The PDK used here is ASAP7 with modified .lib files: the timing, capacitance and power values were changed, while the .lef, .gds and wire RC files are unchanged. All results below are for the modified .lib, and differ from what the original PDK gives.

**config.mk**
```make
export PLATFORM = asap7
export DESIGN_NAME = multicycle_ctrl_flat
export DESIGN_NICKNAME = d
export VERILOG_FILES = /design/src/rtl/riscv_ctrl_pkg.sv /design/src/rtl/multicycle_ctrl_if.sv /design/src/rtl/mem_watchdog.sv /design/src/rtl/multicycle_ctrl.sv /design/src/flat_wrapper.sv
export SDC_FILE = /design/constraint.sdc
export NUM_CORES = 1
export LEC_CHECK = 0
export ABC_AREA = 1
export BC_NLDM_LIB_FILES = /design/modified/asap7sc7p5t_AO_RVT_FF_nldm_211120.lib /design/modified/asap7sc7p5t_INVBUF_RVT_FF_nldm_220122.lib /design/modified/asap7sc7p5t_OA_RVT_FF_nldm_211120.lib /design/modified/asap7sc7p5t_SIMPLE_RVT_FF_nldm_211120.lib /design/modified/asap7sc7p5t_SEQ_RVT_FF_nldm_220123.lib
export BUFFER_PORTS_ARGS = -buffer_cell BUFx2_ASAP7_75t_R
export CAP_MARGIN = 20
export CORE_ASPECT_RATIO = 1.4
export CORE_UTILIZATION = 52
export CORNER = BC
export CTS_CLUSTER_SIZE = 24
export DETAILED_ROUTE_END_ITERATION = 8
export PLACE_DENSITY = 0.79
export SLEW_MARGIN = 10
export SYNTH_ARGS = -nofsm -noshare
export SYNTH_HDL_FRONTEND = slang
export SYNTH_SLANG_ARGS = --single-unit
export TNS_END_PERCENT = 50
```
**constraint.sdc**
```tcl
# times in ps, capacitances in fF
create_clock -name clk -period 150 [get_ports clk]
set_input_delay 37.5 -clock clk [delete_from_list [all_inputs] [get_ports clk]]
set_output_delay 37.5 -clock clk [all_outputs]
set_load 5 [all_outputs]
```
**src/rtl/riscv_ctrl_pkg.sv**
```systemverilog
// Shared types and encodings for the multicycle RV32I control unit.
package riscv_ctrl_pkg;

  typedef enum logic [3:0] {
    S_FETCH, S_DECODE, S_MEMADR, S_MEMREAD, S_MEMWB, S_MEMWRITE,
    S_EXECR, S_EXECI, S_EXECB, S_LUI, S_AUIPC, S_ALUWB,
    S_JAL, S_JALR, S_JALWB, S_FAULT
  } state_t;

  localparam logic [6:0] OP_LOAD   = 7'b0000011;
  localparam logic [6:0] OP_STORE  = 7'b0100011;
  localparam logic [6:0] OP_R      = 7'b0110011;
  localparam logic [6:0] OP_I      = 7'b0010011;
  localparam logic [6:0] OP_BRANCH = 7'b1100011;
  localparam logic [6:0] OP_JAL    = 7'b1101111;
  localparam logic [6:0] OP_JALR   = 7'b1100111;
  localparam logic [6:0] OP_LUI    = 7'b0110111;
  localparam logic [6:0] OP_AUIPC  = 7'b0010111;

  localparam logic [1:0] SRC_A_PC    = 2'b00;
  localparam logic [1:0] SRC_A_OLDPC = 2'b01;
  localparam logic [1:0] SRC_A_RS1   = 2'b10;
  localparam logic [1:0] SRC_A_ZERO  = 2'b11;

  localparam logic [1:0] SRC_B_RS2  = 2'b00;
  localparam logic [1:0] SRC_B_IMM  = 2'b01;
  localparam logic [1:0] SRC_B_FOUR = 2'b10;

  localparam logic [1:0] ALU_ADD   = 2'b00;
  localparam logic [1:0] ALU_SUB   = 2'b01;
  localparam logic [1:0] ALU_FUNCT = 2'b10;

  localparam logic [1:0] RES_ALUOUT = 2'b00;
  localparam logic [1:0] RES_MEM    = 2'b01;
  localparam logic [1:0] RES_ALU    = 2'b10;

  // States that hold a memory request open and are watched for timeout.
  function automatic logic is_mem_state(input state_t s);
    return (s == S_FETCH) || (s == S_MEMREAD) || (s == S_MEMWRITE);
  endfunction

endpackage

```
**src/rtl/multicycle_ctrl_if.sv**
```systemverilog
// Shared memory port handshake between the control unit and memory.
// Handshake: mem_req stays high (with adr_src/mem_we stable) until the
// cycle in which memory returns mem_ready = 1; that cycle completes the
// transfer. mem_we is meaningful only while mem_req is high.
interface multicycle_ctrl_if;
  logic mem_req;
  logic mem_we;
  logic adr_src;
  logic mem_ready;

  modport master (output mem_req, output mem_we, output adr_src, input mem_ready);
  modport slave  (input mem_req, input mem_we, input adr_src, output mem_ready);
endinterface

```
**src/rtl/mem_watchdog.sv**
```systemverilog
// Counts consecutive stalled cycles of a memory request and flags timeout.
module mem_watchdog #(
  parameter int MEM_TIMEOUT = 16
) (
  input  logic clk,
  input  logic rst,
  input  logic en,      // a memory request is outstanding this cycle
  input  logic clr,     // memory completed the request this cycle
  output logic timeout
);
  localparam int CW = $clog2(MEM_TIMEOUT + 1);

  logic [CW-1:0] cnt_q, cnt_d;

  // Stall counter: restarts on completion or whenever no request is open.
  always_comb begin
    cnt_d = cnt_q;
    if (!en || clr) cnt_d = '0;
    else            cnt_d = cnt_q + CW'(1);
  end

  // Timeout fires during the MEM_TIMEOUT-th consecutive stalled cycle.
  assign timeout = en && !clr && (cnt_q == CW'(MEM_TIMEOUT - 1));

  // Counter register.
  always_ff @(posedge clk or posedge rst) begin
    if (rst) cnt_q <= '0;
    else     cnt_q <= cnt_d;
  end
endmodule

```
**src/rtl/multicycle_ctrl.sv**
```systemverilog
// Control FSM for a multicycle RV32I datapath with a shared memory port,
// memory watchdog and retired-instruction counter.
module multicycle_ctrl
  import riscv_ctrl_pkg::*;
#(
  parameter int MEM_TIMEOUT = 16,
  parameter int CNT_W       = 32
) (
  input  logic             clk,
  input  logic             reset,
  input  logic [6:0]       opcode,
  input  logic [2:0]       funct3,
  input  logic             branch_taken,
  multicycle_ctrl_if.master mem,
  output logic             ir_write,
  output logic             pc_write,
  output logic             reg_write,
  output logic [1:0]       alu_src_a,
  output logic [1:0]       alu_src_b,
  output logic [1:0]       alu_ctrl,
  output logic [1:0]       result_src,
  output logic             fault,
  output logic [CNT_W-1:0] instret,
  output state_t           state_dbg
);
  state_t           state_q, state_d;
  logic [CNT_W-1:0] instret_q, instret_d;
  logic             mem_req_s, mem_we_s, adr_src_s;
  logic             retire, wd_en, wd_timeout;

  // funct3 steers the ALU outside this block; nothing here depends on it.
  logic unused_funct3;
  assign unused_funct3 = ^funct3;

  assign wd_en = is_mem_state(state_q);

  mem_watchdog #(.MEM_TIMEOUT(MEM_TIMEOUT)) u_wd (
    .clk     (clk),
    .rst     (reset),
    .en      (wd_en),
    .clr     (mem.mem_ready),
    .timeout (wd_timeout)
  );

  // Next state and per-state datapath controls; idle values first.
  always_comb begin
    state_d    = state_q;
    mem_req_s  = 1'b0;
    mem_we_s   = 1'b0;
    adr_src_s  = 1'b0;
    ir_write   = 1'b0;
    pc_write   = 1'b0;
    reg_write  = 1'b0;
    alu_src_a  = SRC_A_PC;
    alu_src_b  = SRC_B_RS2;
    alu_ctrl   = ALU_ADD;
    result_src = RES_ALUOUT;
    retire     = 1'b0;
    case (state_q)
      S_FETCH: begin
        mem_req_s  = 1'b1;
        alu_src_b  = SRC_B_FOUR;
        result_src = RES_ALU;
        ir_write   = mem.mem_ready;
        pc_write   = mem.mem_ready;
        if (mem.mem_ready) state_d = S_DECODE;
        else if (wd_timeout) state_d = S_FAULT;
      end
      S_DECODE: begin
        alu_src_a = SRC_A_OLDPC;
        alu_src_b = SRC_B_IMM;
        case (opcode)
          OP_LOAD, OP_STORE: state_d = S_MEMADR;
          OP_R:              state_d = S_EXECR;
          OP_I:              state_d = S_EXECI;
          OP_BRANCH:         state_d = S_EXECB;
          OP_JAL:            state_d = S_JAL;
          OP_JALR:           state_d = S_JALR;
          OP_LUI:            state_d = S_LUI;
          OP_AUIPC:          state_d = S_AUIPC;
          default:           state_d = S_FAULT;
        endcase
      end
      S_MEMADR: begin
        alu_src_a = SRC_A_RS1;
        alu_src_b = SRC_B_IMM;
        state_d   = opcode[5] ? S_MEMWRITE : S_MEMREAD;
      end
      S_MEMREAD: begin
        mem_req_s = 1'b1;
        adr_src_s = 1'b1;
        if (mem.mem_ready) state_d = S_MEMWB;
        else if (wd_timeout) state_d = S_FAULT;
      end
      S_MEMWB: begin
        reg_write  = 1'b1;
        result_src = RES_MEM;
        retire     = 1'b1;
        state_d    = S_FETCH;
      end
      S_MEMWRITE: begin
        mem_req_s = 1'b1;
        mem_we_s  = 1'b1;
        adr_src_s = 1'b1;
        if (mem.mem_ready) begin
          retire  = 1'b1;
          state_d = S_FETCH;
        end else if (wd_timeout) begin
          state_d = S_FAULT;
        end
      end
      S_EXECR: begin
        alu_src_a = SRC_A_RS1;
        alu_src_b = SRC_B_RS2;
        alu_ctrl  = ALU_FUNCT;
        state_d   = S_ALUWB;
      end
      S_EXECI: begin
        alu_src_a = SRC_A_RS1;
        alu_src_b = SRC_B_IMM;
        alu_ctrl  = ALU_FUNCT;
        state_d   = S_ALUWB;
      end
      S_LUI: begin
        alu_src_a = SRC_A_ZERO;
        alu_src_b = SRC_B_IMM;
        state_d   = S_ALUWB;
      end
      S_AUIPC: begin
        alu_src_a = SRC_A_OLDPC;
        alu_src_b = SRC_B_IMM;
        state_d   = S_ALUWB;
      end
      S_ALUWB: begin
        reg_write  = 1'b1;
        result_src = RES_ALUOUT;
        retire     = 1'b1;
        state_d    = S_FETCH;
      end
      S_EXECB: begin
        alu_src_a  = SRC_A_RS1;
        alu_src_b  = SRC_B_RS2;
        alu_ctrl   = ALU_SUB;
        result_src = RES_ALUOUT;
        pc_write   = branch_taken;
        retire     = 1'b1;
        state_d    = S_FETCH;
      end
      S_JAL: begin
        // PC takes the target computed in DECODE; ALU forms oldPC + 4.
        alu_src_a  = SRC_A_OLDPC;
        alu_src_b  = SRC_B_FOUR;
        result_src = RES_ALUOUT;
        pc_write   = 1'b1;
        state_d    = S_JALWB;
      end
      S_JALR: begin
        // PC is written before rd, so rd == rs1 still sees the old rs1.
        alu_src_a  = SRC_A_RS1;
        alu_src_b  = SRC_B_IMM;
        result_src = RES_ALU;
        pc_write   = 1'b1;
        state_d    = S_JALWB;
      end
      S_JALWB: begin
        alu_src_a  = SRC_A_OLDPC;
        alu_src_b  = SRC_B_FOUR;
        result_src = RES_ALU;
        reg_write  = 1'b1;
        retire     = 1'b1;
        state_d    = S_FETCH;
      end
      S_FAULT: state_d = S_FAULT;
      default: state_d = S_FAULT;
    endcase
  end

  // Retired-instruction count; no retire can occur while in FAULT.
  always_comb begin
    instret_d = instret_q + CNT_W'(retire);
  end

  // State and counter registers; reset drops any outstanding request.
  always_ff @(posedge clk or posedge reset) begin
    if (reset) begin
      state_q   <= S_FETCH;
      instret_q <= '0;
    end else begin
      state_q   <= state_d;
      instret_q <= instret_d;
    end
  end

  assign mem.mem_req = mem_req_s;
  assign mem.mem_we  = mem_we_s;
  assign mem.adr_src = adr_src_s;
  assign fault       = (state_q == S_FAULT);
  assign instret     = instret_q;
  assign state_dbg   = state_q;
endmodule

```
**src/flat_wrapper.sv**
```systemverilog
// flat-port wrapper written by rule: the top's interface ports become plain ports
module multicycle_ctrl_flat import riscv_ctrl_pkg::*;
#(
  parameter int MEM_TIMEOUT = 16,
  parameter int CNT_W       = 32
)
  (clk, reset, opcode, funct3, branch_taken, ir_write, pc_write, reg_write, alu_src_a, alu_src_b, alu_ctrl, result_src, fault, instret, state_dbg, mem_mem_req, mem_mem_we, mem_adr_src, mem_mem_ready);
  multicycle_ctrl_if mem_i ();
  input  logic clk;
  input  logic reset;
  input  logic [6:0] opcode;
  input  logic [2:0] funct3;
  input  logic branch_taken;
  output logic ir_write;
  output logic pc_write;
  output logic reg_write;
  output logic [1:0] alu_src_a;
  output logic [1:0] alu_src_b;
  output logic [1:0] alu_ctrl;
  output logic [1:0] result_src;
  output logic fault;
  output logic [CNT_W-1:0] instret;
  output state_t state_dbg;
  output wire logic [$bits(mem_i.mem_req)-1:0] mem_mem_req;
  output wire logic [$bits(mem_i.mem_we)-1:0] mem_mem_we;
  output wire logic [$bits(mem_i.adr_src)-1:0] mem_adr_src;
  input wire logic [$bits(mem_i.mem_ready)-1:0] mem_mem_ready;
  assign mem_mem_req = mem_i.mem_req;
  assign mem_mem_we = mem_i.mem_we;
  assign mem_adr_src = mem_i.adr_src;
  assign mem_i.mem_ready = mem_mem_ready;
  multicycle_ctrl #(.MEM_TIMEOUT(MEM_TIMEOUT), .CNT_W(CNT_W)) u_core (.clk(clk), .reset(reset), .opcode(opcode), .funct3(funct3), .branch_taken(branch_taken), .mem(mem_i), .ir_write(ir_write), .pc_write(pc_write), .reg_write(reg_write), .alu_src_a(alu_src_a), .alu_src_b(alu_src_b), .alu_ctrl(alu_ctrl), .result_src(result_src), .fault(fault), .instret(instret), .state_dbg(state_dbg));
endmodule
```
**asap7_excerpts/config.mk**
```make
# From asap7/config.mk (excerpt)
# A value set with ?= is a default, which the design's own settings replace.
export DONT_USE_CELLS          = *x1p*_ASAP7* *xp*_ASAP7*
export DONT_USE_CELLS          += SDF* ICG*
export IO_PLACER_H             ?= M4
export IO_PLACER_V             ?= M5
export MIN_ROUTING_LAYER       ?= M2
export MIN_CLK_ROUTING_LAYER   ?= M4
export MAX_ROUTING_LAYER       ?= M7
```
**asap7_excerpts/tech.lef**
```lef
# From asap7/lef/asap7_tech_1x_201209.lef (excerpt)
LAYER M1
  TYPE ROUTING ;
  DIRECTION VERTICAL ;
  PITCH 0.036 ;
  WIDTH 0.018 ;
END M1
LAYER M2
  TYPE ROUTING ;
  DIRECTION HORIZONTAL ;
  WIDTH 0.018 ;
  PITCH 0.045 0.036 ;
END M2
LAYER M3
  TYPE ROUTING ;
  DIRECTION VERTICAL ;
  PITCH 0.036 ;
  WIDTH 0.018 ;
END M3
LAYER M4
  TYPE ROUTING ;
  DIRECTION HORIZONTAL ;
  PITCH 0.048 ;
  WIDTH 0.024 ;
END M4
LAYER M5
  TYPE ROUTING ;
  DIRECTION VERTICAL ;
  PITCH 0.048 ;
  WIDTH 0.024 ;
END M5
LAYER M6
  TYPE ROUTING ;
  DIRECTION HORIZONTAL ;
  PITCH 0.064 ;
  WIDTH 0.032 ;
END M6
LAYER M7
  TYPE ROUTING ;
  DIRECTION VERTICAL ;
  PITCH 0.064 ;
  WIDTH 0.032 ;
  TYPE ROUTING ;
  DIRECTION VERTICAL ;
END M7
# From asap7/lef/asap7sc7p5t_28_R_1x_220121a.lef (excerpt)
SITE asap7sc7p5t
  CLASS CORE ;
  SIZE 0.054 BY 0.270 ;
END asap7sc7p5t
```
**asap7_excerpts/setRC.tcl**
```tcl
# From asap7/setRC.tcl (excerpt)
# Resistance in kohm and capacitance in fF, per um of wire. Final timing uses extracted values instead.
set_layer_rc -layer M2 -resistance 4.62311E-02 -capacitance 1.84542E-01
set_layer_rc -layer M3 -resistance 3.63251E-02 -capacitance 1.53955E-01
set_layer_rc -layer M4 -resistance 2.03083E-02 -capacitance 1.89434E-01
set_layer_rc -layer M5 -resistance 1.93005E-02 -capacitance 1.71593E-01
set_layer_rc -layer M6 -resistance 1.18619E-02 -capacitance 1.76146E-01
set_layer_rc -layer M7 -resistance 1.25311E-02 -capacitance 1.47030E-01
set_wire_rc -signal -resistance 3.23151E-02 -capacitance 1.73323E-01
set_wire_rc -clock -resistance 5.13971E-02 -capacitance 1.44549E-01
```
**asap7_excerpts/modified/cells.lib**
```liberty
/* Modified .lib (not the original ASAP7 values) */
/* Excerpt of the modified library that the flow read. It holds, for a selection of cell families,
   the type with the most total area after synthesis (run 1). Some cells of the worst setup path
   after layout (run 1) are included. Delay tables are given for some arcs of that path, cut to the
   rows and columns near its slews and loads. Of an arc's conditions, only those that set its delay
   on the path are kept. The other tables are samples, cut to their first index points. All files
   have the units and conditions of the first. Everything else is left out. */
/* /design/modified/asap7sc7p5t_AO_RVT_FF_nldm_211120.lib (modified) */
library (asap7sc7p5t_AO_RVT_FF_nldm_211120) {
  delay_model : table_lookup;
  capacitive_load_unit (1,ff);
  leakage_power_unit : "1pW";
  time_unit : "1ps";
  voltage_unit : "1V";
  nom_voltage : 0.77;
  lu_table_template (delay_template_7x7_x1) {
    variable_1 : input_net_transition;
    variable_2 : total_output_net_capacitance;
  }
  cell (AO21x1_ASAP7_75t_R) {
    area : 0.08748;
    leakage_power () {
      value : 113.181;
    }
    pin (Y) {
      direction : output;
      function : "(A1 * A2) + (B)";
    }
    pin (A1) {
      direction : input;
      capacitance : 0.483606;
    }
    pin (A2) {
      direction : input;
      capacitance : 0.494655;
    }
    pin (B) {
      direction : input;
      capacitance : 0.494881;
    }
  }
  cell (AO221x1_ASAP7_75t_R) {
    area : 0.1458;
    pin (Y) {
      direction : output;
      function : "(A1 * A2) + (B1 * B2) + (C)";
      timing () {
        related_pin : "C";
        timing_sense : positive_unate;
        timing_type : combinational;
        when : "(A1 * !A2 * B1 * !B2)";
        cell_fall (delay_template_7x7_x1) {
          index_1 ("5, 10, 20");
          index_2 ("0.72, 1.44, 2.88");
          values ( \
            "26.2231, 29.4303, 34.7619", \
            "27.6289, 30.8476, 36.1761", \
            "30.4576, 33.6673, 39.0042" \
          );
        }
      }
    }
    pin (A1) {
      direction : input;
      capacitance : 0.40903;
    }
    pin (A2) {
      direction : input;
      capacitance : 0.382365;
    }
    pin (B1) {
      direction : input;
      capacitance : 0.444939;
    }
    pin (B2) {
      direction : input;
      capacitance : 0.419317;
    }
    pin (C) {
      direction : input;
      capacitance : 0.416841;
    }
  }
}
/* /design/modified/asap7sc7p5t_INVBUF_RVT_FF_nldm_220122.lib (modified) */
library (asap7sc7p5t_INVBUF_RVT_FF_nldm_211120) {
  lu_table_template (delay_template_7x7_x1) {
    variable_1 : input_net_transition;
    variable_2 : total_output_net_capacitance;
  }
  power_lut_template (power_template_7x7_x1) {
    variable_1 : input_transition_time;
    variable_2 : total_output_net_capacitance;
  }
  cell (BUFx2_ASAP7_75t_R) {
    area : 0.0729;
    leakage_power () {
      value : 106.984;
    }
    pin (Y) {
      direction : output;
      function : "A";
    }
    pin (A) {
      direction : input;
      capacitance : 0.369307;
    }
  }
  cell (BUFx3_ASAP7_75t_R) {
    area : 0.08748;
    pin (Y) {
      direction : output;
      function : "A";
      timing () {
        related_pin : "A";
        timing_sense : positive_unate;
        timing_type : combinational;
        cell_fall (delay_template_7x7_x1) {
          index_1 ("10, 20");
          index_2 ("2.88, 5.76");
          values ( \
            "12.1666, 14.3072", \
            "14.6002, 16.7448" \
          );
        }
      }
    }
    pin (A) {
      direction : input;
      capacitance : 0.443848;
    }
  }
  cell (INVx1_ASAP7_75t_R) {
    area : 0.04374;
    leakage_power () {
      value : 29.3546;
    }
    pin (Y) {
      direction : output;
      function : "!A";
      internal_power () {
        related_pin : "A";
        rise_power (power_template_7x7_x1) {
          index_1 ("5, 10");
          index_2 ("0.72, 1.44");
          values ( \
            "0.157675, 0.162391", \
            "0.151814, 0.154652" \
          );
        }
      }
    }
    pin (A) {
      direction : input;
      capacitance : 0.676879;
    }
  }
  cell (INVx2_ASAP7_75t_R) {
    area : 0.05832;
    pin (Y) {
      direction : output;
      function : "!A";
      timing () {
        related_pin : "A";
        timing_sense : negative_unate;
        timing_type : combinational;
        cell_fall (delay_template_7x7_x1) {
          index_1 ("5, 10");
          index_2 ("1.44, 2.88, 5.76, 11.52");
          values ( \
            "2.99775, 4.15696, 6.4247, 10.9279", \
            "3.74456, 5.15917, 7.47492, 11.9891" \
          );
        }
      }
    }
    pin (A) {
      direction : input;
      capacitance : 1.30725;
    }
  }
  cell (INVx4_ASAP7_75t_R) {
    area : 0.08748;
    pin (Y) {
      direction : output;
      function : "!A";
      timing () {
        related_pin : "A";
        timing_sense : negative_unate;
        timing_type : combinational;
        cell_fall (delay_template_7x7_x1) {
          index_1 ("10, 20");
          index_2 ("2.88, 5.76");
          values ( \
            "3.80106, 5.24652", \
            "4.77717, 6.66273" \
          );
        }
      }
    }
    pin (A) {
      direction : input;
      capacitance : 2.56737;
    }
  }
}
/* /design/modified/asap7sc7p5t_OA_RVT_FF_nldm_211120.lib (modified) */
library (asap7sc7p5t_OA_RVT_FF_nldm_211120) {
  lu_table_template (delay_template_7x7_x1) {
    variable_1 : input_net_transition;
    variable_2 : total_output_net_capacitance;
  }
  cell (OAI21x1_ASAP7_75t_R) {
    area : 0.11664;
    leakage_power () {
      value : 98.9006;
    }
    pin (Y) {
      direction : output;
      function : "(!A1 * !A2) + (!B)";
      timing () {
        related_pin : "A1";
        timing_sense : negative_unate;
        timing_type : combinational;
        cell_rise (delay_template_7x7_x1) {
          index_1 ("5, 10");
          index_2 ("0.72, 1.44");
          values ( \
            "8.31027, 10.3986", \
            "9.95118, 12.0068" \
          );
        }
      }
    }
    pin (A1) {
      direction : input;
      capacitance : 1.00376;
    }
    pin (A2) {
      direction : input;
      capacitance : 0.873925;
    }
    pin (B) {
      direction : input;
      capacitance : 1.1169;
    }
  }
}
/* /design/modified/asap7sc7p5t_SIMPLE_RVT_FF_nldm_211120.lib (modified) */
library (asap7sc7p5t_SIMPLE_RVT_FF_nldm_250407) {
  lu_table_template (delay_template_7x7) {
    variable_1 : input_net_transition;
    variable_2 : total_output_net_capacitance;
  }
  power_lut_template (power_template_7x7) {
    variable_1 : input_transition_time;
    variable_2 : total_output_net_capacitance;
  }
  cell (NAND2x1_ASAP7_75t_R) {
    area : 0.08748;
    cell_leakage_power : 81.7855;
    leakage_power () {
      value : 81.7855;
    }
    pin (Y) {
      direction : output;
      function : "(!A) + (!B)";
      timing () {
        related_pin : "A";
        timing_sense : negative_unate;
        timing_type : combinational;
        cell_rise (delay_template_7x7) {
          index_1 ("20, 40, 80");
          index_2 ("1.44, 2.88, 5.76, 11.52");
          values ( \
            "10.1367, 12.9472, 18.2518, 28.7714", \
            "13.5051, 17.167, 23.1081, 33.6278", \
            "18.4004, 23.2234, 30.9922, 43.321" \
          );
        }
      }
      internal_power () {
        related_pin : "B";
        rise_power (power_template_7x7) {
          index_1 ("5, 10");
          index_2 ("0.72, 1.44");
          values ( \
            "0.155395, 0.169897", \
            "0.14173, 0.154312" \
          );
        }
      }
    }
    pin (A) {
      direction : input;
      capacitance : 0.873974;
    }
    pin (B) {
      direction : input;
      capacitance : 0.875246;
    }
  }
  cell (NOR2x2_ASAP7_75t_R) {
    area : 0.1458;
    cell_leakage_power : 151.385;
    leakage_power () {
      value : 151.385;
    }
    pin (Y) {
      direction : output;
      function : "(!A * !B)";
      timing () {
        related_pin : "A";
        timing_sense : negative_unate;
        timing_type : combinational;
        cell_rise (delay_template_7x7) {
          index_1 ("5, 10, 20");
          index_2 ("1.44, 2.88");
          values ( \
            "8.19564, 10.5095", \
            "9.6378, 12.0322", \
            "11.5, 14.3641" \
          );
        }
      }
    }
    pin (A) {
      direction : input;
      capacitance : 1.98181;
    }
    pin (B) {
      direction : input;
      capacitance : 2.09299;
    }
  }
  cell (OR4x1_ASAP7_75t_R) {
    area : 0.10206;
    cell_leakage_power : 64.8756;
    leakage_power () {
      value : 64.8756;
    }
    pin (Y) {
      direction : output;
      function : "(A) + (B) + (C) + (D)";
      timing () {
        related_pin : "A";
        timing_sense : positive_unate;
        timing_type : combinational;
        cell_rise (delay_template_7x7) {
          index_1 ("5, 10, 20");
          index_2 ("0.72, 1.44");
          values ( \
            "8.86081, 10.6903", \
            "10.1269, 11.9586", \
            "11.8721, 13.7403" \
          );
        }
      }
    }
    pin (A) {
      direction : input;
      capacitance : 0.571529;
    }
    pin (B) {
      direction : input;
      capacitance : 0.533871;
    }
    pin (C) {
      direction : input;
      capacitance : 0.532731;
    }
    pin (D) {
      direction : input;
      capacitance : 0.548485;
    }
  }
  cell (TIEHIx1_ASAP7_75t_R) {
    area : 0.04374;
    cell_leakage_power : 1.26268;
    leakage_power () {
      value : 1.26268;
    }
    pin (H) {
      direction : output;
      function : "1";
    }
  }
  cell (XOR2x1_ASAP7_75t_R) {
    area : 0.17496;
    cell_leakage_power : 232.31;
    leakage_power () {
      value : 232.31;
    }
    pin (Y) {
      direction : output;
      function : "(A * !B) + (!A * B)";
      timing () {
        related_pin : "A";
        timing_sense : non_unate;
        timing_type : combinational;
        cell_rise (delay_template_7x7) {
          index_1 ("5, 10");
          index_2 ("0.72, 1.44, 2.88");
          values ( \
            "8.95878, 11.1331, 15.3408", \
            "10.2066, 12.3909, 16.6308" \
          );
        }
      }
    }
    pin (A) {
      direction : input;
      capacitance : 1.56441;
    }
    pin (B) {
      direction : input;
      capacitance : 1.56117;
    }
  }
}
/* /design/modified/asap7sc7p5t_SEQ_RVT_FF_nldm_220123.lib (modified) */
library (asap7sc7p5t_SEQ_RVT_FF_nldm_220123) {
  lu_table_template (delay_template_7x7) {
    variable_1 : input_net_transition;
    variable_2 : total_output_net_capacitance;
  }
  power_lut_template (passive_power_template_7x1) {
    variable_1 : input_transition_time;
  }
  cell (DFFASRHQNx1_ASAP7_75t_R) {
    area : 0.37908;
    leakage_power () {
      value : 211.645;
    }
    pin (QN) {
      direction : output;
      function : "IQN";
      timing () {
        related_pin : "CLK";
        timing_sense : non_unate;
        timing_type : rising_edge;
        cell_fall (delay_template_7x7) {
          index_1 ("5, 10, 20");
          index_2 ("2.88, 5.76");
          values ( \
            "42.5485, 51.3148", \
            "43.948, 52.7117", \
            "46.5002, 55.2643" \
          );
        }
      }
    }
    pin (CLK) {
      direction : input;
      capacitance : 0.327049;
      internal_power () {
        when : "(!D * !RESETN * !SETN * !QN)";
        rise_power (passive_power_template_7x1) {
          index_1 ("5, 10");
          values ( \
            "0.291015, 0.286804" \
          );
        }
      }
    }
    pin (D) {
      direction : input;
      capacitance : 0.405229;
    }
    pin (RESETN) {
      direction : input;
      capacitance : 0.521891;
    }
    pin (SETN) {
      direction : input;
      capacitance : 0.756899;
    }
    ff (IQN,IQNN) {
      clear : "!SETN";
      clocked_on : "CLK";
      next_state : "!D";
      preset : "!RESETN";
    }
  }
}
```
Results with the modified .lib:
# The excerpt's cells in the synthesized netlist (run 1)
synth_cell_usage:
  columns: ["cell", "count", "area_um2"]
  rows:
  - ["DFFASRHQNx1", 41, 15.542]
  - ["NAND2x1", 132, 11.547]
  - ["INVx1", 144, 6.299]
  - ["OR4x1", 32, 3.266]
  - ["OAI21x1", 12, 1.400]
  - ["XOR2x1", 5, 0.875]
  - ["BUFx2", 10, 0.729]
  - ["AO21x1", 6, 0.525]
  - ["INVx2", 8, 0.467]
  - ["AO221x1", 3, 0.437]
  - ["NOR2x2", 2, 0.292]
  - ["INVx4", 1, 0.087]
  - ["TIEHIx1", 1, 0.044]
  - ["types not in the excerpt (15)", 70, 10.191]
  - ["all cells", 467, 51.701]

# Cell delays on the worst setup path of the routed design (run 1)
# Extracted parasitics: loads include the wires, and delays are computed at the effective capacitance, not at the whole load.
layout_path_start:
  path_kind: "flip-flop to output port"
  launch_clock_arrival_ps: 30.4
layout_path_arcs:
  columns: ["cell", "pins", "edge_in_out", "input_wire_delay_ps", "input_slew_ps", "fanout", "load_fF", "cell_delay_ps"]
  rows:
  - ["DFFASRHQNx1", "CLK to QN", "rise to fall", 0.0, 11.3, 3, 3.00, 44.6]
  - ["NAND2x1", "A to Y", "fall to rise", 0.2, 25.4, 1, 3.09, 14.3]
  - ["INVx4", "A to Y", "rise to fall", 0.6, 18.6, 2, 3.05, 4.6]
  - ["NAND2x2", "B to Y", "fall to rise", 0.4, 6.0, 1, 1.76, 4.8]
  - ["INVx2", "A to Y", "rise to fall", 0.2, 7.6, 2, 3.09, 4.6]
  - ["NAND2x2", "A to Y", "fall to rise", 0.5, 6.8, 2, 2.57, 6.8]
  - ["INVx2", "A to Y", "rise to fall", 0.2, 8.8, 2, 1.64, 3.7]
  - ["AO221x1", "C to Y", "fall to fall", 0.2, 4.5, 1, 0.70, 26.0]
  - ["BUFx3", "A to Y", "fall to fall", 0.1, 10.7, 1, 5.15, 13.8]
layout_capture:
  arrival_ps: 156.2
  required_ps: 112.5
  slack_ps: -43.7

Results with the modified .lib:
==> flow_summary_export.csv, run 1 <==
group,metric,value,unit
cells_and_area,antenna_cells,0,
floorplanning,fp.dieArea,144,sq um
cells_and_area,fillCellCount,446,
route,highest-signal-layer,"M5",
timing,tns,-1360,ps
yosys,yosysMostFrequentCell,"INVx1",
critical_path,path_class,"reg -> out",
floorplanning,die_h,13.8,microns
grt,overflow,0,
clock_tree,tritoncts,"built",
route,wl_per_cell,1.61,microns
route,m4WireLength,72,microns
timing,setup_violations,56,
critical_path,path_buf_inv,4,
floorplanning,die_x,10.4,microns
timing,final.min_clock_period,194,ps
floorplanning,row_count,43,
route,vias_per_cell,5.68,
critical_path,crit-reg2reg-launch,"u_core.state_dbg[2]$_DFF_PP0_",
yosys,synthArstFlopShare,100,%
timing,finalHoldViolCount,0,
pwr,p_clk_share,40.7,%
placed_design,hpwl,900,microns
critical_path,critical_path.top_delay_family,"flip-flops",
clock_tree,clock-sinks,41,
clock_tree,clk_latency,31,ps
yosys,ys_seq_area_share,30.1,%
timing,tightest_slew,65.6,ps
critical_path,cp_max_fo,3,
pwr,cellLeakagePower,63.2,nW
grt,track_usage,9.62,%
critical_path,crit_chain,"NAND2x1 -> INVx4 -> NAND2x2 -> INVx2 -> NAND2x2 -> INVx2 -> AO221x1 -> BUFx3",
grt,grt_max_degree,24,
route,wl,1130,microns
timing,skew,1.88,ps
floorplanning,start_util,53.2,%
placed_design,finalWeightedCongestion,0.556,
grt,grt_pass1_wl,1800,microns
pwr,intPower,0.333,mW
yosys,ys_ff_latch,41,
clock_tree,cts.path.max_buffers,2,
clock_tree,cts_buffers,5,
pwr,power.density,6350,nW/um^2
yosys,syn_inst,467,
yosys,synthesis.area,51.7,sq um
cells_and_area,area_growth,37.1,%
critical_path,r2r_cells,18,
timing,relSlewSlack,79.5,%
pwr,peakVddDrop,3.80,mV
placed_design,place_area,65.8,sq um
cells_and_area,drive_above_1_share,32.6,%
grt,grt_pass1_vias,3960,
route,dr.pass1.iters,3,
cells_and_area,instances_no_fill,702,
yosys,synth_area_per_cell,0.111,sq um
timing,setup_slack,-43.7,ps
clock_tree,clk_pin_slew,11,ps
route,ant_nets,0,
pwr,pwr-share-comb,7.1,%
route,drt-initial-drc-count,49,
worst_hold_path,hp-class,"in -> async",
floorplanning,core,97.2,sq um
yosys,yosys.area.top_type_share,30.1,%
route,vias,3990,
critical_path,cp.required,113,ps
placed_design,dp_cells,678,
yosys,ys_dominant_reg_cell,"DFFASRHQNx1",
yosys,synth.area.top_cells,"DFFASRHQNx1 30%, NAND2x1 22%, INVx1 12%",
clock_tree,htree_levels,2,
cells_and_area,fin_nets,630,
route,wl_m2,324,microns
route,drc,0,
timing,drv_slew,0,
yosys,synth_top_cell_by_area,"DFFASRHQNx1",
cells_and_area,fin_area,70.9,sq um
pwr,p_sw_share,26.0,%
placed_design,portBuffers,61,
clock_tree,cts_root_buffer,"BUFx4",
critical_path,cp-start-kind,"register",
yosys,yosys-top-cells-count,"144 x INVx1, 132 x NAND2x1, 41 x DFFASRHQNx1",
yosys,synth_cell_types,28,
pwr,p_seq_share,52.1,%
critical_path,r2r_end,"u_core.instret[10]$_DFF_PP0_",
cells_and_area,multiInputGateArea,29.1,sq um
floorplanning,io_pins,65,
pwr,p_sw,0.117,mW
critical_path,rrSetupSlack,-31,ps
timing,timing.fmax,5.16,GHz
yosys,yosysWarnings,1,
critical_path,critical-path-slowest-cell,"DFFASRHQNx1",
status,status,"finished, violations left",
critical_path,cp-end-kind,"output port",
cells_and_area,regArea,15.5,sq um
route,m3_length,704,microns
flow_run,maxCapViolCount,0,
placed_design,post-place-ws,-11.6,ps
status,violations,"setup timing",
timing,finalCritPeriodShare,129,%
critical_path,cp.arrival,156,ps
cells_and_area,final_util,72.9,%
timing,rsz0062_at_grt,"yes",
critical_path,cpPeakStageDelay,45,ps
## kinds of logic (layout without fill, tap and decap cells)
kind of cell | after synthesis | count (layout) | share of synthesized area (%)
xor+xnor | 9 | 9 | 2.93
compound gates | 26 | 26 | 5.75
simple gates | 214 | 214 | 43.5
flops | 41 | 41 | 30.1
other cells | 1 | 41 | 0.0846
buf+inv | 176 | 285 | 17.6
## cell type report
type	count	share of cell area [%]
Clock buffer	6	0.823
Tie cell	41	2.53
Inverter	162	11.1
Multi-Input combinational cell	249	41.1
Sequential cell	41	21.9
Clock inverter	1	0.0617
Timing Repair Buffer	116	18.9
Tap cell	86	3.54
## power groups by stage
stage	registers (mW)	logic [mW]	clock network, mW
finish	0.235	0.0321	0.183
global route	0.234	0.0347	0.200
CTS	0.235	0.0313	0.187
detailed placement	0.240	0.0312	0
global placement	0.240	0.0308	0
floorplan	0.240	0.0199	0
## timing repair
action / 4_1_cts / 5_1_grt
cloned: 0 / 0
hold buffers: 0 / 0
setup buffers: 11 / 9
resized for setup: 42 / 18
setup endpoints to repair: 51 / 62
pin swaps: 22 / 26
## registers in the layout, summed over array words and instances (netlist names)
signal,cells
u_core.instret,32
u_core.state_dbg,4
u_core.u_wd.cnt_q,5
## routing by layer
layer / global-route usage (%) / up-vias
M1: - / 1593
M6: 0 / 0
M7: 0 / -
M5: 2.31 / 0
M3: 25.0 / 199
M4: 2.13 / 45
M2: 16.1 / 2153
## how the worst max path moves through the flow
stage / depth (start not counted) / end / slack (ps) / start
3_3_place_gp: 7 / alu_src_a[1] / -11 / u_core.state_dbg[2]$_DFF_PP0_
6_report: 8 / pc_write / -44 / u_core.state_dbg[2]$_DFF_PP0_
2_1_floorplan: 8 / pc_write / -20 / u_core.state_dbg[3]$_DFF_PP0_
3_5_place_dp: 16 / u_core.instret[10]$_DFF_PP0_ / -12 / u_core.state_dbg[2]$_DFF_PP0_
5_1_grt: 8 / alu_src_a[1] / -48 / u_core.state_dbg[2]$_DFF_PP0_
4_1_cts: 8 / pc_write / -42 / u_core.state_dbg[3]$_DFF_PP0_
## placed cells by master, fill, tap and decap left out, types with 3 or more instances in the layout
cell,netlist,final
INVx1,144,137
NAND2x1,132,116
BUFx6f,3,66
BUFx2,10,42
DFFASRHQNx1,41,41
TIEHIx1,1,41
OR4x1,32,32
NAND2x2,13,29
NAND3x1,28,19
INVx2,8,14
OAI21x1,12,12
NAND3x2,2,11
BUFx3,0,9
AO21x1,6,6
OR2x2,5,5
XOR2x1,5,5
BUFx4,0,5
INVx4,1,4
INVx3,5,4
XOR2x2,4,4
AO221x1,3,3
## stage by stage
stage	hold WS [ps]	power, mW
global placement	38.4	0.271
CTS	18.0	0.453
detailed placement	39.1	0.271
finish	16.0	0.450
floorplan	37.0	0.260
global route	17.3	0.469
(Power assumes the default switching activity.)
==> run 2: changes to the inputs <==
--- a/config.mk
+++ b/config.mk
@@ -14,8 +14,8 @@
 export CORNER = BC
 export CTS_CLUSTER_SIZE = 24
 export DETAILED_ROUTE_END_ITERATION = 8
+export GPL_TIMING_DRIVEN = 0
 export PLACE_DENSITY = 0.79
-export SLEW_MARGIN = 10
 export SYNTH_ARGS = -nofsm -noshare
 export SYNTH_HDL_FRONTEND = slang
 export SYNTH_SLANG_ARGS = --single-unit
Results with the modified .lib:
==> run 2 against run 1 <==
Wire length increased by 2.6%. Clock-buffer cell count stayed put. Clock power increased by 5%. Cell count fell by 1.0%. Flip-flop and latch count unchanged. Sequential share of layout area grew 0.22 points. Register-to-register slack about the same. Via count shrank 1.8%. First-iteration DRC count shrank 39%. Combinational power is 2% lower. Critical endpoint is now alu_src_b[0]. The run still ends with setup timing unresolved. Maximum frequency is 3.0% lower. Core utilization is 0.74 points lower.
==> flow_summary_export.csv, run 2 (synthesis results as in run 1) <==
group,metric,value,unit
floorplanning,io_pins,65,
timing,rsz0062_at_grt,"yes",
timing,finalCritPeriodShare,133,%
cells_and_area,regArea,15.5,sq um
flow_run,maxCapViolCount,0,
cells_and_area,largest_reg_flops,32,
timing,skew,1.76,ps
floorplanning,start_util,53.2,%
timing,setup_slack,-49.8,ps
cells_and_area,drive_above_1_share,32.7,%
clock_tree,cts_root_buffer,"BUFx4",
status,status,"finished, violations left",
grt,track_usage,9.56,%
route,dr.pass1.iters,2,
placed_design,dp_cells,654,
timing,finalHoldViolCount,0,
cells_and_area,final_cell_mix,"134 x INVx1, 115 x NAND2x1, 51 x BUFx6f, 49 x BUFx2",
placed_design,portBuffers,61,
cells_and_area,layout_commonest_cell,"INVx1",
floorplanning,fp.dieArea,144,sq um
timing,final.min_clock_period,200,ps
grt,grt_pass1_wl,1770,microns
route,wl,1160,microns
placed_design,finalWeightedCongestion,0.556,
timing,setup_violations,57,
placed_design,hpwl,869,microns
floorplanning,die_x,10.4,microns
cells_and_area,fin_area,70.1,sq um
route,drt-initial-drc-count,30,
critical_path,path_class,"reg -> out",
grt,grt_max_degree,42,
floorplanning,core,97.2,sq um
placed_design,place_area,61.8,sq um
cells_and_area,fillCellCount,476,
clock_tree,tritoncts,"built",
clock_tree,clk_pin_slew,11,ps
status,violations,"setup timing",
clock_tree,cts.path.max_buffers,2,
cells_and_area,area_growth,35.7,%
cells_and_area,fin_nets,622,
grt,grt_pass1_vias,3917,
clock_tree,clock-sinks,41,
critical_path,cp-end-kind,"output port",
pwr,cellLeakagePower,60.8,nW
timing,tightest_slew,129,ps
route,ant_nets,0,
floorplanning,row_count,43,
grt,overflow,0,
route,wl_per_cell,1.67,microns
clock_tree,clk_latency,31,ps
pwr,peakVddDrop,4.03,mV
cells_and_area,multiInputGateArea,29.4,sq um
clock_tree,cts_buffers,5,
cells_and_area,antenna_cells,0,
pwr,power.density,6530,nW/um^2
route,vias_per_cell,5.64,
critical_path,cp_max_fo,4,
critical_path,cp-start-kind,"register",
timing,timing.fmax,5.01,GHz
timing,drv_slew,0,
critical_path,cp.required,113,ps
worst_hold_path,hp-class,"in -> reg",
route,vias,3919,
timing,relSlewSlack,59.8,%
route,drc,0,
cells_and_area,instances_no_fill,695,
clock_tree,htree_levels,2,
critical_path,cp.arrival,162,ps
clock_tree,hold_buffers,0,
floorplanning,die_h,13.8,microns
-- run 2: where the power goes --
part	internal (mW)	switching, mW	total (mW)
Sequential	0.235	0	0.235
Combinational	0.00769	0.0235	0.0313
Clock	0.0913	0.101	0.192
Total	0.334	0.124	0.458
-- run 2: worst paths after layout --
check,slack (ps),endpoint,startpoint,depth (start not counted)
max reg2reg,-32,u_core.instret[10]$_DFF_PP0_,u_core.state_dbg[0]$_DFF_PP0_,19
max in group asynchronous,93,u_core.state_dbg[1]$_DFF_PP0_,reset,2
max,-50,alu_src_b[0],u_core.state_dbg[0]$_DFF_PP0_,9
min reg2reg,40,u_core.instret[31]$_DFF_PP0_,u_core.instret[31]$_DFF_PP0_,2
min in group asynchronous,34,u_core.u_wd.cnt_q[1]$_DFF_PP0_,reset,2
min,25,u_core.state_dbg[1]$_DFF_PP0_,opcode[5],6
-- run 2: timing repair --
| item | in CTS | in global routing |
|---|---|---|
| setup endpoints to repair | 51 | 60 |
| gates resized for setup | 61 | 17 |
| cloned | 0 | 0 |
| pin swaps | 32 | 17 |
| setup buffers | 23 | 15 |
-- run 2: layout make-up --
class / instances / area share, %
buffer: 9 / 1.37
clock buffer: 6 / 0.831
clock inverter: 2 / 0.145
inverter: 162 / 11.4
multi-input combinational: 249 / 41.9
sequential: 41 / 22.2
tap: 86 / 3.58
tie: 41 / 2.56
timing repair buffer: 99 / 16.0
-- run 2: through the flow --
step / hold slack, ps / TNS [ps] / utilization [%] / power (mW) / setup slack [ps]
CTS: 24.7 / -1082 / 69.3 / 0.460 / -46.7
global route: 25.3 / -1730 / 72.2 / 0.472 / -54.0
floorplan: 37.0 / -351 / - / 0.260 / -20.0
finish: 25.3 / -1459 / 72.2 / 0.458 / -49.8
detailed placement: 39.2 / -412 / 63.6 / 0.270 / -30.0
global placement: 38.4 / -366 / 63.6 / 0.270 / -29.5
-- run 2: critical path: stages (launching register included) --
cell and delay, ps:
DFFASRHQNx1 36, BUFx12 16, BUFx12f 10, INVx8 3
NAND2x2 4, NAND2x1 6, INVx1 6, BUFx6f 9
AO221x1 25, BUFx6f 12
-- run 2: layer usage --
metal,track usage [%],vias up,routed length (microns)
M1,-,1574,-
M2,15.8,2138,330
M3,24.7,163,724
M4,2.10,44,67
M5,2.79,0,37
M6,0,0,0
M7,0,-,0
==> run 3: changes to the inputs <==
--- a/config.mk
+++ b/config.mk
@@ -9,13 +9,14 @@
 export BC_NLDM_LIB_FILES = /design/modified/asap7sc7p5t_AO_RVT_FF_nldm_211120.lib /design/modified/asap7sc7p5t_INVBUF_RVT_FF_nldm_220122.lib /design/modified/asap7sc7p5t_OA_RVT_FF_nldm_211120.lib /design/modified/asap7sc7p5t_SIMPLE_RVT_FF_nldm_211120.lib /design/modified/asap7sc7p5t_SEQ_RVT_FF_nldm_220123.lib
 export BUFFER_PORTS_ARGS = -buffer_cell BUFx2_ASAP7_75t_R
 export CAP_MARGIN = 20
-export CORE_ASPECT_RATIO = 1.4
+export CORE_ASPECT_RATIO = 2
 export CORE_UTILIZATION = 52
 export CORNER = BC
 export CTS_CLUSTER_SIZE = 24
 export DETAILED_ROUTE_END_ITERATION = 8
 export GPL_TIMING_DRIVEN = 0
 export PLACE_DENSITY = 0.79
+export RECOVER_POWER = 100
 export SYNTH_ARGS = -nofsm -noshare
 export SYNTH_HDL_FRONTEND = slang
 export SYNTH_SLANG_ARGS = --single-unit
Results with the modified .lib:
==> run 3 against run 2 <==
Worst hold slack improved by 0.84 ps. The run still ends with setup timing unresolved. Cell count rose by 1.4%. Wire length rose by 3.5%. Largest cell class unchanged. Setup slack improved by 4.0 ps. Clock-buffer cell count did not move. Via count rose by 1.8%. Register-to-register slack got worse by 5 ps. Core utilization fell by 0.70 points. Maximum frequency rose by 2.0%. Total power rose by 7.8%. Combinational power fell by 1%.
==> flow_summary_export.csv, run 3 (synthesis results as in run 1) <==
group,metric,value,unit
grt,track_usage,10.1,%
route,ant_nets,0,
clock_tree,cts.path.max_buffers,2,
placed_design,post-place-ws,-30.6,ps
timing,skew,1.67,ps
route,wl,1200,microns
placed_design,finalWeightedCongestion,0.602,
pwr,p_sw,0.125,mW
timing,relSlewSlack,54.8,%
pwr,peakVddDrop,4.02,mV
pwr,intPower,0.369,mW
floorplanning,row_count,51,
cells_and_area,fin_area,69.1,sq um
critical_path,rrSetupSlack,-38,ps
critical_path,cp.arrival,158,ps
floorplanning,core,96.7,sq um
critical_path,cp.required,113,ps
status,violations,"setup timing",
flow_run,maxCapViolCount,0,
grt,grt_max_degree,42,
timing,finalHoldViolCount,0,
placed_design,dp_cells,670,
status,status,"finished, violations left",
cells_and_area,area_growth,33.6,%
floorplanning,die_h,16.1,microns
cells_and_area,largest_reg_flops,32,
critical_path,cp_max_fo,4,
clock_tree,htree_levels,2,
clock_tree,cts_root_buffer,"BUFx4",
critical_path,setup.worst_path.end,"pc_write",
route,vias,3989,
clock_tree,clk_latency,31,ps
critical_path,r2r_end,"u_core.instret[10]$_DFF_PP0_",
timing,timing.fmax,5.11,GHz
timing,tns,-1538,ps
placed_design,place_area,62.2,sq um
cells_and_area,fin_nets,616,
grt,overflow,0,
critical_path,cp-start-kind,"register",
clock_tree,hold_buffers,0,
floorplanning,die_x,9.05,microns
pwr,p_seq_share,47.6,%
cells_and_area,final_util,71.5,%
cells_and_area,antenna_cells,0,
clock_tree,tritoncts,"built",
pwr,p_sw_share,25.2,%
critical_path,crit-reg2reg-launch,"u_core.state_dbg[2]$_DFF_PP0_",
critical_path,path_class,"reg -> out",
cells_and_area,instances_no_fill,705,
route,wl_per_cell,1.70,microns
pwr,p_clk_share,46.2,%
route,vias_per_cell,5.66,
floorplanning,io_pins,65,
cells_and_area,layout_commonest_cell,"INVx1",
route,drt-initial-drc-count,45,
clock_tree,clock-sinks,41,
floorplanning,start_util,53.5,%
pwr,pwr-share-comb,6.3,%
timing,tightest_slew,144,ps
cells_and_area,final_cell_mix,"134 x INVx1, 118 x NAND2x1, 51 x BUFx2, 43 x BUFx6f",
cells_and_area,fillCellCount,492,
timing,setup_violations,56,
grt,grt_pass1_wl,1820,microns
grt,grt_pass1_vias,3869,
timing,hold_ws,26.1,ps
pwr,power.density,7140,nW/um^2
critical_path,r2r_cells,19,
timing,setup_slack,-45.8,ps
route,drc,0,
placed_design,hpwl,918,microns
pwr,cellLeakagePower,57.9,nW
timing,final.min_clock_period,196,ps
placed_design,portBuffers,61,
timing,drv_slew,0,
critical_path,cp-end-kind,"output port",
floorplanning,fp.dieArea,146,sq um
cells_and_area,drive_above_1_share,31.0,%
clock_tree,cts_buffers,5,
critical_path,crit_start,"u_core.state_dbg[1]$_DFF_PP0_",
route,dr.pass1.iters,4,
clock_tree,clk_pin_slew,11,ps
timing,finalCritPeriodShare,131,%
timing,rsz0062_at_grt,"yes",
worst_hold_path,hp-class,"in -> reg",
pwr,finalPower,0.493,mW
-- run 3: changes by cell type in the layout (fill, tap and decap cells not counted), sizes merged --
cell  delta
BUF      -6
-- run 3: worst max-delay path, cell delays in order, from the launching register on --
cell	delay, ps
DFFASRHQNx1	38
BUFx6f	13
NAND2x2	7
INVx2	4
BUFx6f	9
NAND2x2	6
BUFx6f	10
INVx2	3
AO221x1	24
BUFx6f	12
-- run 3: worst min path at each step --
stage / startpoint / end / slack [ps] / cells after the start
2_1_floorplan: u_core.instret[26]$_DFF_PP0_ / u_core.instret[26]$_DFF_PP0_ / 37 / 2
3_3_place_gp: u_core.instret[23]$_DFF_PP0_ / u_core.instret[23]$_DFF_PP0_ / 39 / 2
3_5_place_dp: u_core.instret[23]$_DFF_PP0_ / u_core.instret[23]$_DFF_PP0_ / 40 / 2
4_1_cts: opcode[5] / u_core.state_dbg[1]$_DFF_PP0_ / 25 / 6
5_1_grt: opcode[5] / u_core.state_dbg[1]$_DFF_PP0_ / 27 / 6
6_report: opcode[5] / u_core.state_dbg[1]$_DFF_PP0_ / 26 / 6
-- run 3: cell type report --
cell class	instances	area (sq um)	share of cell area [%]
well taps	102	2.97	4.30
plain buffers	9	0.962	1.39
flip-flops and latches	41	15.5	22.5
clock buffers	6	0.744	1.08
clock inverters	2	0.0875	0.127
multi-input cells	249	28.8	41.7
tie cells	41	1.79	2.60
inverters	162	7.92	11.5
repair buffers	93	10.2	14.8
-- run 3: what timing repair did --
action                                  4_1_cts  5_1_grt
gates resized for setup                      49       11
endpoints found under the setup margin       53       59
pin swaps                                    25       17
setup buffers                                23        9
hold endpoints to repair                      0        0
-- run 3: power groups by stage --
stage                     Sequential (mW)  Combinational, mW  Clock (mW)
final                               0.235             0.0309       0.228
after global routing                0.235             0.0330       0.241
after CTS                           0.235             0.0300       0.230
after detailed placement            0.240             0.0299           0
after global placement              0.240             0.0295           0
after floorplan                     0.240             0.0199           0
-- run 3: routing by layer --
layer	track usage (%)	vias to the layer above	routed length [microns]
M1	-	1570	-
M2	15.3	2161	308
M3	25.5	211	737
M4	2.11	47	85
M5	4.89	0	70
M6	0	0	0
M7	0	-	0
